===== config.mk =====
export PLATFORM = asap7
export DESIGN_NAME = alu_mul_seq
export DESIGN_NICKNAME = d
export VERILOG_FILES = /design/src/rtl/alu_mul_seq.sv
export SDC_FILE = /design/constraint.sdc
export NUM_CORES = 1
export LEC_CHECK = 0
export BUFFER_PORTS_ARGS = -buffer_cell BUFx4_ASAP7_75t_R
export CAP_MARGIN = 5
export CORE_MARGIN = 1.5
export CORE_UTILIZATION = 30
export CORNER = BC
export CTS_BUF_LIST = BUFx8_ASAP7_75t_R BUFx16f_ASAP7_75t_R
export DETAILED_ROUTE_END_ITERATION = 10
export PLACE_DENSITY_LB_ADDON = 0.2
export SLEW_MARGIN = 20
export SYNTH_ARGS = -nofsm -noshare
export SYNTH_HDL_FRONTEND = slang
export SYNTH_SLANG_ARGS = --single-unit

===== constraint.sdc =====
# times in ps, capacitances in fF
create_clock -name clk -period 150 [get_ports clk]
set_input_delay 7.5 -clock clk [delete_from_list [all_inputs] [get_ports clk]]
set_output_delay 7.5 -clock clk [all_outputs]
set_load 3 [all_outputs]

===== src/rtl/alu_mul_seq.sv =====
// Sequential 16x16 shift-add multiplier (low 16 bits of a*b) that performs every
// add on the shared 16-bit ALU: acc += mcand for each set multiplier bit, mcand doubles per bit.
module alu_mul_seq #(
  parameter bit EARLY_EXIT = 1'b1
) (
  input  logic        clk,
  input  logic        reset_n,
  input  logic        clear,
  input  logic        req_valid,
  output logic        req_ready,
  input  logic [15:0] req_a,
  input  logic [15:0] req_b,
  output logic        res_valid,
  input  logic        res_ready,
  output logic [15:0] res_data,
  output logic        res_zr,
  output logic        res_ng,
  output logic [15:0] alu_x,
  output logic [15:0] alu_y,
  output logic [5:0]  alu_ctl,
  input  logic [15:0] alu_out,
  input  logic        alu_zr,
  input  logic        alu_ng
);

  typedef enum logic [1:0] {
    IDLE,
    ADD,
    DBL,
    DONE
  } state_t;

  // ALU control words {zx,nx,zy,ny,f,no}
  localparam logic [5:0] CTL_ADD   = 6'b000010;
  localparam logic [5:0] CTL_PASSX = 6'b001100;
  localparam logic [5:0] CTL_ZERO  = 6'b101010;

  state_t      state, state_next;
  logic [15:0] acc, acc_next;
  logic [15:0] mcand, mcand_next;
  logic [15:0] mplr, mplr_next;
  logic [4:0]  cnt, cnt_next;
  logic [15:0] mplr_shift;

  assign mplr_shift = mplr >> 1;

  always_ff @(posedge clk or negedge reset_n) begin
    if (!reset_n) begin
      state <= IDLE;
      acc   <= '0;
      mcand <= '0;
      mplr  <= '0;
      cnt   <= '0;
    end else begin
      state <= state_next;
      acc   <= acc_next;
      mcand <= mcand_next;
      mplr  <= mplr_next;
      cnt   <= cnt_next;
    end
  end

  always_comb begin
    state_next = state;
    acc_next   = acc;
    mcand_next = mcand;
    mplr_next  = mplr;
    cnt_next   = cnt;
    req_ready  = 1'b0;
    res_valid  = 1'b0;
    res_data   = '0;
    res_zr     = 1'b0;
    res_ng     = 1'b0;
    alu_x      = '0;
    alu_y      = '0;
    alu_ctl    = CTL_ZERO;

    case (state)
      IDLE: begin
        req_ready = 1'b1;
        if (req_valid) begin
          acc_next   = '0;
          mcand_next = req_a;
          mplr_next  = req_b;
          cnt_next   = '0;
          if (EARLY_EXIT && (req_b == 16'd0)) begin
            state_next = DONE;
          end else if (req_b[0]) begin
            state_next = ADD;
          end else begin
            state_next = DBL;
          end
        end
      end

      ADD: begin
        alu_x      = acc;
        alu_y      = mcand;
        alu_ctl    = CTL_ADD;
        acc_next   = alu_out;
        state_next = DBL;
      end

      // Doubling mcand through the ALU (mcand+mcand) consumes one multiplier bit
      DBL: begin
        alu_x      = mcand;
        alu_y      = mcand;
        alu_ctl    = CTL_ADD;
        mcand_next = alu_out;
        mplr_next  = mplr_shift;
        cnt_next   = cnt + 5'd1;
        if ((EARLY_EXIT && (mplr_shift == 16'd0)) || (cnt == 5'd15)) begin
          state_next = DONE;
        end else if (mplr_shift[0]) begin
          state_next = ADD;
        end else begin
          state_next = DBL;
        end
      end

      DONE: begin
        res_valid = 1'b1;
        alu_x     = acc;
        alu_ctl   = CTL_PASSX;
        res_data  = acc;
        res_zr    = alu_zr;
        res_ng    = alu_ng;
        if (res_ready) begin
          state_next = IDLE;
        end
      end

      default: begin
        state_next = IDLE;
      end
    endcase

    // Abort wins over any handshake; datapath registers simply hold
    if (clear) begin
      state_next = IDLE;
      acc_next   = acc;
      mcand_next = mcand;
      mplr_next  = mplr;
      cnt_next   = cnt;
    end
  end

endmodule


==> out/results.ini, run 1 <==
[synth]
async_reset_ff_share_pct = 100
synthAdderAreaFrac_pct = 0
synth_xor_area_share_pct = 0
synth_warnings = 1
ys.flop_type = DFFASRHQNx1
ys_types = 33
syn_inst = 367
synth-seq-cells = 54
synth-simple-area-share_pct = 22.1
synth_comb_area_leader = compound AO/OA/AOI/OAI gates
synth_seq_area_share_pct = 41.5
synth_compound_area_share_pct = 26.3
syn_avg_cell_area_um2 = 0.134
netlist_area_um2 = 49.4

[outcome]
status = finished, violations left
violations = negative setup slack

[global_routing]
grt_overflow = 0
grt_pass1_wl_mm = 2.13
grt_max_degree = 54
grt_use_total_pct = 6.67
grt_pass1_vias = 4139

[sta]
relSlewSlack_pct = 58.4
fmax_mhz = 5090
worst_slack_ps = -46.5
fin_setup_tns_ps = -4058
finalHoldViolations = 0
fin_crit_sh_pct = 131
drv_slew = 0
finalSetupViolations = 109
fin_worst_skew_ps = 2.26
holdWs_ps = 0.584
period_needed_ps = 197
worstMarginPinSlew_ps = 133
rsz0062_at_grt = yes

[power]
p_per_area_mw_per_mm2 = 33700
power.total_mw = 2.60
p_leak_nw = 49.0
ir_drop_mv = 7.64

[cells_and_area]
final_cell_mix = BUFx4, BUFx6f, DFFASRHQNx1, TIEHIx1, BUFx3
area_growth_pct = 56.4
fin_nets = 657
layoutNonFillerInstCount = 697
design_area_um2 = 77.2
layout_commonest_cell = BUFx4
final_util_pct = 47.5
final-seq-area_um2 = 20.5
drive_gt1_share_pct = 50.2
n_fill_cell = 844
multi_input_area_um2 = 25.9
antennaDiodeCount = 0

[die]
ios = 113
die_w_um = 15.8
start_util_pct = 30.4
coreArea_um2 = 162
rows = 47
die_h_um = 15.8
dieArea_um2 = 250

[setup_path]
cp.arrival_ps = 221
end_kind = flop
worstSetupStartpoint = state[0]
crit_end = mcand[5]
crit_path_max_fanout = 10
required_ps = 175
r2r-end = mcand[5]
r2r_slack_ps = -47
reg2regPathDepth = 6
worstReg2RegStart = state[0]
startpoint_type = flop
criticalPathCategory = reg2reg

[clock_tree]
ctsRootBufferMaster = BUFx8
cts_buffers = 5
clk_pin_slew_ps = 16
clock-sinks = 54
cts_tree = done
clockBufferDepth = 2
clk_latency_ps = 38
cts-htree-levels = 2

[worst_hold_path]
hold_path_startpoint = req_a[6]
holdPathStages = 4
min_path_type = in2reg

[route]
vias_per_cell = 6.19
drt_iter0_drc = 122
num_vias = 4311
m2_length_um = 516
drt_wl_total_mm = 1.39
wire_per_inst_um = 2.00
dr_wl_m4_um = 147
route.detailed.drc = 0
ant_nets = 0
m3_length_um = 660
first_pass_iters = 4
highest_layer = M5

[place]
placedCellCount = 647
gp_congestion = 0.535
dpl_worst_slack_ps = -23.9
post_dp_cell_area_um2 = 68.4
port_buffers = 110
place_hpwl_mm = 1.05

[run]
drv_cap = 0

registers in the layout, indices dropped and copies added (netlist names):
register	cells
acc	16
mplr	15
state	2
mcand	16
cnt	5
worst min path at each step:
stage / to / slack (ps)
after floorplan: acc[0] / -9
after global placement: mcand[2] / 29
after detailed placement: mcand[2] / 29
after CTS: mcand[0] / 0.08
after global routing: mcand[15] / 0.3
final: mcand[6] / 0.6
metal layers:
metal	vias up	track usage, %
M7	-	0
M5	0	1.86
M1	1651	-
M3	239	13.5
M6	0	0
M4	70	2.15
M2	2351	14.9
cells by family (layout without fill, tap and decap cells):
family | Yosys count | count (layout)
other | 2 | 56
DFF | 54 | 54
AOI/OAI and AO/OA | 117 | 117
buffers and inverters | 73 | 255
and+or+nand+nor | 121 | 121
final cells by class:
type	count	share of cell area, %
Clock buffer	6	1.36
Clock inverter	2	0.189
Inverter	41	2.59
Multi-Input combinational cell	238	33.5
Sequential cell	54	26.5
Tap cell	94	3.55
Tie cell	56	3.17
Timing Repair Buffer	206	29.1
synthesized netlist by cell type, types with 18 or more instances:
library cell  number  area [µm²]
AND2x2            20        1.75
AND3x1            18        1.57
AO21x1            25        2.19
AOI21x1           30        3.50
BUFx2             20        1.46
DFFASRHQNx1       54        20.5
INVx1             38        1.66
NAND2x1           33        2.89
NOR2x1            18        1.57
OA211x2           32        3.73
OAI21x1           21        2.45
OR3x1             18        1.57
where the power goes:
group	internal, mW	switching, mW	total [mW]
Clock	0.188	0.184	0.372
Combinational	0.709	0.635	1.34
Sequential	0.704	0.181	0.885
Total	1.60	1.00	2.60
critical path, cell delays in order, from the launching register on:
cell	delay (ps)
DFFASRHQNx1	46
BUFx6f	19
BUFx3	19
OA211x2	39
BUFx6f	20
OA211x2	29
AOI21x1	9
repair_timing:
item / in CTS / in global routing
resized for setup: 89 / 54
hold buffers: 22 / 4
setup buffers: 9 / 4
pin swaps: 10 / 10
cloned: 3 / 2
endpoints found under the setup margin: 109 / 109
endpoints found under the hold margin: 74 / 4
(Power assumes the default switching activity.)
==> inputs of run 2 (changes only) <==
--- a/config.mk
+++ b/config.mk
@@ -7,6 +7,7 @@
 export LEC_CHECK = 0
 export BUFFER_PORTS_ARGS = -buffer_cell BUFx4_ASAP7_75t_R
 export CAP_MARGIN = 5
+export CORE_ASPECT_RATIO = 0.8
 export CORE_MARGIN = 1.5
 export CORE_UTILIZATION = 30
 export CORNER = BC
==> run 2 against run 1 <==
Against the previous run: the flow still finishes with violations (negative setup slack); via count up 2.7%; total power down 2.3%; fmax up 1.5%; core utilization down 0.22 points; register-to-register slack better by 3 ps; global-route usage up 0.35 points; final cell count down 1.1%; worst setup slack better by 2.9 ps; count of clock-buffer cells in the layout down 1; sequential share of layout area up 0.15 points; cell area down 0.55%; first-iteration DRC count up 16%; highest routed layer unchanged.
==> out/results.ini, run 2 (synthesized netlist as in run 1, its figures left out) <==
[sta]
worstMarginPinSlew_ps = 124  ; -9.18 ps
rsz0062_at_grt = yes
fmax_mhz = 5160  ; +1.5%
drv_slew = 0  ; unchanged
finalHoldViolations = 0  ; unchanged
worst_slack_ps = -43.6  ; +2.92 ps
fin_worst_skew_ps = 3.03  ; +0.762 ps
finalSetupViolations = 110  ; +0.92%
relSlewSlack_pct = 61.3  ; +2.9 points
period_needed_ps = 194  ; -2.92 ps
fin_crit_sh_pct = 129  ; -1.9 points

[setup_path]
cp.arrival_ps = 218  ; -3 ps
criticalPathCategory = reg2reg
startpoint_type = flop
end_kind = flop
worstSetupStartpoint = state[0]
required_ps = 175  ; about the same
crit_path_max_fanout = 12  ; +2
worstReg2RegStart = state[0]

[power]
p_comb_share_pct = 52.1  ; +0.4 points
internal_power_mw = 1.55  ; -2.9%
p_sw_share_pct = 38.9  ; +0.40 points
power.total_mw = 2.54  ; -2.3%
p_leak_nw = 49.0  ; about the same
seqPwrFrac_pct = 34.6  ; +0.6 points
p_per_area_mw_per_mm2 = 33100  ; -1.8%
power.net_switching_mw = 0.987  ; -1.3%
pwr-share-clk_pct = 13.3  ; -1.0 points
ir_drop_mv = 10.2  ; +34%

[die]
die_h_um = 14.5  ; -8.6%
coreArea_um2 = 162  ; about the same
rows = 42  ; -11%
die_w_um = 17.3  ; +9.6%
ios = 113  ; unchanged
start_util_pct = 30.4  ; about the same
dieArea_um2 = 251  ; +0.19%

[cells_and_area]
reg_top3 = acc (16), mcand (16), mplr (15)
fin_nets = 660  ; +0.46%
drive_gt1_share_pct = 48.9  ; -1.3 points
area_growth_pct = 55.6
final_util_pct = 47.3  ; -0.22 points
final_cell_mix = BUFx4, BUFx6f, DFFASRHQNx1, TIEHIx1, BUFx3
layout_commonest_cell = BUFx4
antennaDiodeCount = 0  ; unchanged

[worst_hold_path]
hold_path_startpoint = req_a[6]
min_path_type = in2reg

[clock_tree]
cts_buffers = 5  ; unchanged
clockBufferDepth = 2  ; unchanged
clock-sinks = 54  ; unchanged
cts_tree = done
clk_pin_slew_ps = 15  ; about the same
cts-htree-levels = 2  ; unchanged
ctsRootBufferMaster = BUFx8
clk_latency_ps = 39  ; about the same

[route]
num_vias = 4428  ; +2.7%
drt_iter0_drc = 141  ; +16%
first_pass_iters = 5  ; +1
drt_wl_total_mm = 1.44  ; +3.1%
vias_per_cell = 6.43  ; +3.9%
ant_nets = 0  ; unchanged
route.detailed.drc = 0  ; unchanged
wire_per_inst_um = 2.08  ; +4.3%

[global_routing]
grt_pass1_vias = 4239  ; +2.4%
grt_overflow = 0  ; unchanged
grt_pass1_wl_mm = 2.27  ; +6.3%
grt_use_total_pct = 7.03  ; +0.35 points
grt_max_degree = 53  ; -1.9%

[outcome]
status = finished, violations left
violations = negative setup slack

[place]
gp_congestion = 0.577  ; +7.8%
place_hpwl_mm = 1.06  ; +1.4%
port_buffers = 110  ; unchanged

[run]
drv_cap = 0  ; unchanged

## run 2: cell count changes in the layout (fill, tap and decap cells not counted), sizes merged
cell,change
BUF,+2
## run 2: layer usage
layer	wire, µm	part of all wire [%]	vias to the layer above	track usage (%)
M6	0	0	0	0
M7	0	0	-	0
M5	93	6.5	0	2.85
M1	-	-	1656	-
M2	558	39	2422	16.1
M4	122	8.5	83	2.12
M3	661	46	267	13.4
## run 2: what timing repair did
action,in CTS,in global routing
hold endpoints to repair,80,0
pin swaps,26,1
setup buffers,12,1
gates resized for setup,130,6
endpoints found under the setup margin,108,110
hold buffers,29,0
cloned,7,0
## run 2: power groups by stage
stage	Sequential, mW	Clock, mW	Combinational, mW
after floorplan	0.876	0	0.741
after global placement	0.876	0	1.15
after detailed placement	0.877	0	1.16
after CTS	0.875	0.344	1.32
after global routing	0.891	0.360	1.38
final	0.879	0.339	1.32
## run 2: stage by stage
step / setup TNS (ps) / hold slack (ps) / worst slack (ps) / std cells / instance area [µm²]
final: -3793 / 0.569 / -43.6 / 689 / 76.8
after floorplan: -512 / -9.40 / -14.6 / 421 / 52.5
after global routing: -4394 / 0.248 / -49.1 / 689 / 76.8
after CTS: -3746 / 0.262 / -43.1 / 689 / 76.6
after global placement: -1059 / 28.8 / -17.2 / 634 / 67.9
after detailed placement: -1162 / 27.7 / -19.6 / 634 / 67.9
## run 2: worst paths after layout
check	to	slack, ps	cells after the start
max	mcand[7]	-44	6
min	mcand[6]	0.6	4
max reg2reg	mcand[7]	-44	6
min reg2reg	mplr[14]	42	1
max in group asynchronous	acc[5]	102	4
min in group asynchronous	acc[4]	4	3
## run 2: final cells by class
type                    count  area [µm²]
clock buffers               5       0.875
clock inverters             2       0.131
fillers                   841        85.5
inverters                  41        2.00
multi-input cells         238        25.6
flip-flops and latches     54        20.5
well taps                  84        2.45
tie cells                  56        2.45
repair buffers            209        22.8
## run 2: critical path, cell delays in order (launching register included)
cell         delay [ps]
DFFASRHQNx1          46
BUFx6f               19
BUFx3                19
OA211x2              37
BUFx6f               20
OA211x2              29
AOI21x1               9
==> inputs of run 3 (changes only) <==
--- a/config.mk
+++ b/config.mk
@@ -5,6 +5,7 @@
 export SDC_FILE = /design/constraint.sdc
 export NUM_CORES = 1
 export LEC_CHECK = 0
+export ABC_AREA = 1
 export BUFFER_PORTS_ARGS = -buffer_cell BUFx4_ASAP7_75t_R
 export CAP_MARGIN = 5
 export CORE_ASPECT_RATIO = 0.8
==> run 3 against run 2 <==
Against the previous run: the run ends with negative hold slack, negative setup slack unresolved; die area up 0.54%; worst setup slack worse by 6.1 ps; count of clock-buffer cells in the layout up 1; sequential share of layout area down 0.53 points; cell area up 2.0%; wire length up 1.3%; hold slack worse by 1.0 ps.
==> out/results.ini, run 3 <==
[cells_and_area]
area_growth_pct = 57.6
drive_gt1_share_pct = 49.4  ; +0.43 points
reg_top3 = acc (16), mcand (16), mplr (15)
fin_nets = 676  ; +2.4%
final-seq-area_um2 = 20.5  ; unchanged
final_cell_mix = BUFx4, DFFASRHQNx1, TIEHIx1
n_fill_cell = 812  ; -3.4%
design_area_um2 = 78.3  ; +2.0%
antennaDiodeCount = 0  ; unchanged
final_util_pct = 48.1  ; +0.77 points
multi_input_area_um2 = 26.5  ; +3.5%
layout_commonest_cell = BUFx4

[global_routing]
grt_overflow = 0  ; unchanged
grt_pass1_wl_mm = 2.23  ; -1.8%
grt_use_total_pct = 6.93  ; -0.098 points
grt_pass1_vias = 4290  ; +1.2%
grt_max_degree = 50  ; -5.7%

[sta]
worstMarginPinSlew_ps = 138  ; +13.9 ps
rsz0062_at_grt = yes
finalHoldViolations = 1  ; +1
relSlewSlack_pct = 57.0  ; -4.3 points
fin_worst_skew_ps = 1.84  ; -1.18 ps
finalSetupViolations = 110  ; unchanged
fmax_mhz = 5010  ; -3.1%
drv_slew = 0  ; unchanged
period_needed_ps = 200  ; +6.11 ps
fin_crit_sh_pct = 133  ; +4.1 points
worst_slack_ps = -49.7  ; -6.11 ps
holdWs_ps = -0.467  ; -1.04 ps

[setup_path]
crit_path_max_fanout = 7  ; -5
crit_chain = BUFx3, AND2x4, INVx4, NAND2x2, BUFx6f, NOR2x2, BUFx6f
slowest_stage = DFFASRHQNx1
r2r_slack_ps = -36  ; +7 ps
critPathBufInv = 4  ; +1
worstReg2RegStart = state[0]
criticalPathCategory = reg2out
end_kind = output pin
startpoint_type = flop
reg2regPathDepth = 7  ; +1
cp.arrival_ps = 192  ; -26 ps
required_ps = 143  ; -32 ps
r2r-end = acc[0]
crit_cells = 7  ; +1
crit_top_cell = BUFx6f
cp_top_family = buffers and inverters
max_stage_delay_ps = 46  ; about the same

[power]
ir_drop_mv = 10.1  ; -0.70%
p_sw_share_pct = 39.2  ; +0.35 points
power.net_switching_mw = 1.10  ; +11%
p_per_area_mw_per_mm2 = 35800  ; +8.2%
p_leak_nw = 49.2  ; +0.47%
p_comb_share_pct = 54.9  ; +2.8 points
internal_power_mw = 1.71  ; +9.8%
pwr-share-clk_pct = 13.5  ; +0.2 points
seqPwrFrac_pct = 31.7  ; -2.9 points

[clock_tree]
clockBufferDepth = 2  ; unchanged
ctsRootBufferMaster = BUFx8
clk_latency_ps = 38  ; about the same
cts_tree = done
cts-htree-levels = 2  ; unchanged
clock-sinks = 54  ; unchanged
cts_buffers = 5  ; unchanged
clk_pin_slew_ps = 15  ; about the same

[place]
gp_congestion = 0.545  ; -5.4%
post_dp_cell_area_um2 = 68.9  ; +1.5%
place_hpwl_mm = 1.00  ; -5.9%
port_buffers = 110  ; unchanged

[synth]
synth_common_cells = DFFASRHQNx1, NOR2x1, AO21x1, AND3x1, NAND2x1
synth-seq-cells = 54  ; unchanged
synth-simple-area-share_pct = 25.9  ; +3.8 points
synth_comb_area_leader = simple AND/OR/NAND/NOR gates
syn_avg_cell_area_um2 = 0.134  ; -0.67%
synthDominantAreaCellType = DFFASRHQNx1
synthAdderAreaFrac_pct = 0  ; unchanged
synth_warnings = 1  ; unchanged
ys_top_cells_by_area = DFFASRHQNx1, NOR2x1, AO21x1, AND3x1, NAND2x1
netlist_area_um2 = 49.7  ; +0.68%
synth_seq_area_share_pct = 41.2  ; -0.28 points
synth_compound_area_share_pct = 23.7  ; -2.6 points
synth_top_area_share_pct = 41.2  ; -0.28 points
synth_xor_area_share_pct = 0.323  ; +0.32 points
post-synth-top-count-cell = DFFASRHQNx1
async_reset_ff_share_pct = 100  ; unchanged
syn_inst = 372  ; +1.4%
ys_types = 29  ; -12%
ys.flop_type = DFFASRHQNx1

[route]
ant_nets = 0  ; unchanged
route.detailed.drc = 0  ; unchanged
num_vias = 4495  ; +1.5%
dr_wl_m4_um = 124  ; +1.6%
vias_per_cell = 6.37  ; -0.93%
drt_wl_total_mm = 1.45  ; +1.3%
first_pass_iters = 4  ; -1
m2_length_um = 545  ; -2.3%
drt_iter0_drc = 86  ; -39%
m3_length_um = 694  ; +5.0%
wire_per_inst_um = 2.06  ; -1.1%

[outcome]
violations = negative hold slack, negative setup slack
status = finished, violations left

[die]
ios = 113  ; unchanged
die_w_um = 17.4  ; +0.28%
coreArea_um2 = 163  ; +0.38%
start_util_pct = 30.5  ; +0.092 points
dieArea_um2 = 252  ; +0.54%
rows = 42  ; unchanged
die_h_um = 14.5  ; +0.26%

[run]
drv_cap = 0  ; unchanged

[worst_hold_path]
min_path_type = in2async

run 3: what timing repair did:
| item | 4_1_cts | 5_1_grt |
|---|---|---|
| endpoints found under the hold margin | 85 | 1 |
| setup buffers | 7 | 6 |
| cloned | 10 | 0 |
| hold buffers | 33 | 1 |
| resized for setup | 100 | 15 |
| setup endpoints to repair | 110 | 110 |
| pin swaps | 20 | 1 |
run 3: tightest hold or removal path: stages:
cell,delay (ps)
BUFx2,10
BUFx2,11
BUFx4,31
run 3: routing by layer:
metal  track usage [%]  part of all wire (%)
M2                15.4                    37
M3                13.7                    48
M4                2.02                   8.5
M5                2.69                   6.2
M6                   0                     0
M7                   0                     0
run 3: cells by family (layout without fill, tap and decap cells):
group | Yosys count | after routing
xor+xnor | 1 | 1
buf+inv | 62 | 255
simple gates | 144 | 147
flops | 54 | 54
compound gates | 109 | 109
other cells | 2 | 56
run 3: power by group through the flow:
stage,clock (mW),combinational (mW),sequential (mW)
floorplan,0,0.819,0.901
global placement,0,1.27,0.897
detailed placement,0,1.27,0.896
CTS,0.384,1.50,0.887
global route,0.397,1.60,0.900
finish,0.378,1.54,0.888
run 3: through the flow:
stage	cells	setup WS, ps	power, mW	setup TNS [ps]
after floorplan	426	-14.8	1.72	-553
after detailed placement	642	-20.3	2.17	-1303
final	706	-49.7	2.81	-3887
after global routing	706	-57.9	2.90	-4532
after CTS	700	-48.5	2.77	-3566
after global placement	642	-17.7	2.16	-1224
run 3: area by class of cell:
type	instances	share of cell area, %
sequential	54	26.1
tie	56	3.13
inverter	34	2.23
multi-input combinational	257	33.9
clock inverter	2	0.186
timing repair buffer	213	30.0
tap	84	3.13
clock buffer	6	1.34
run 3: worst max-delay path by stage:
stage | slack, ps | start | end
2_1_floorplan | -15 | state[0] | acc[10]
3_3_place_gp | -18 | state[0] | acc[13]
3_5_place_dp | -20 | state[0] | alu_y[15]
4_1_cts | -49 | state[1] | alu_y[10]
5_1_grt | -58 | state[1] | alu_y[10]
6_report | -50 | state[0] | alu_y[10]
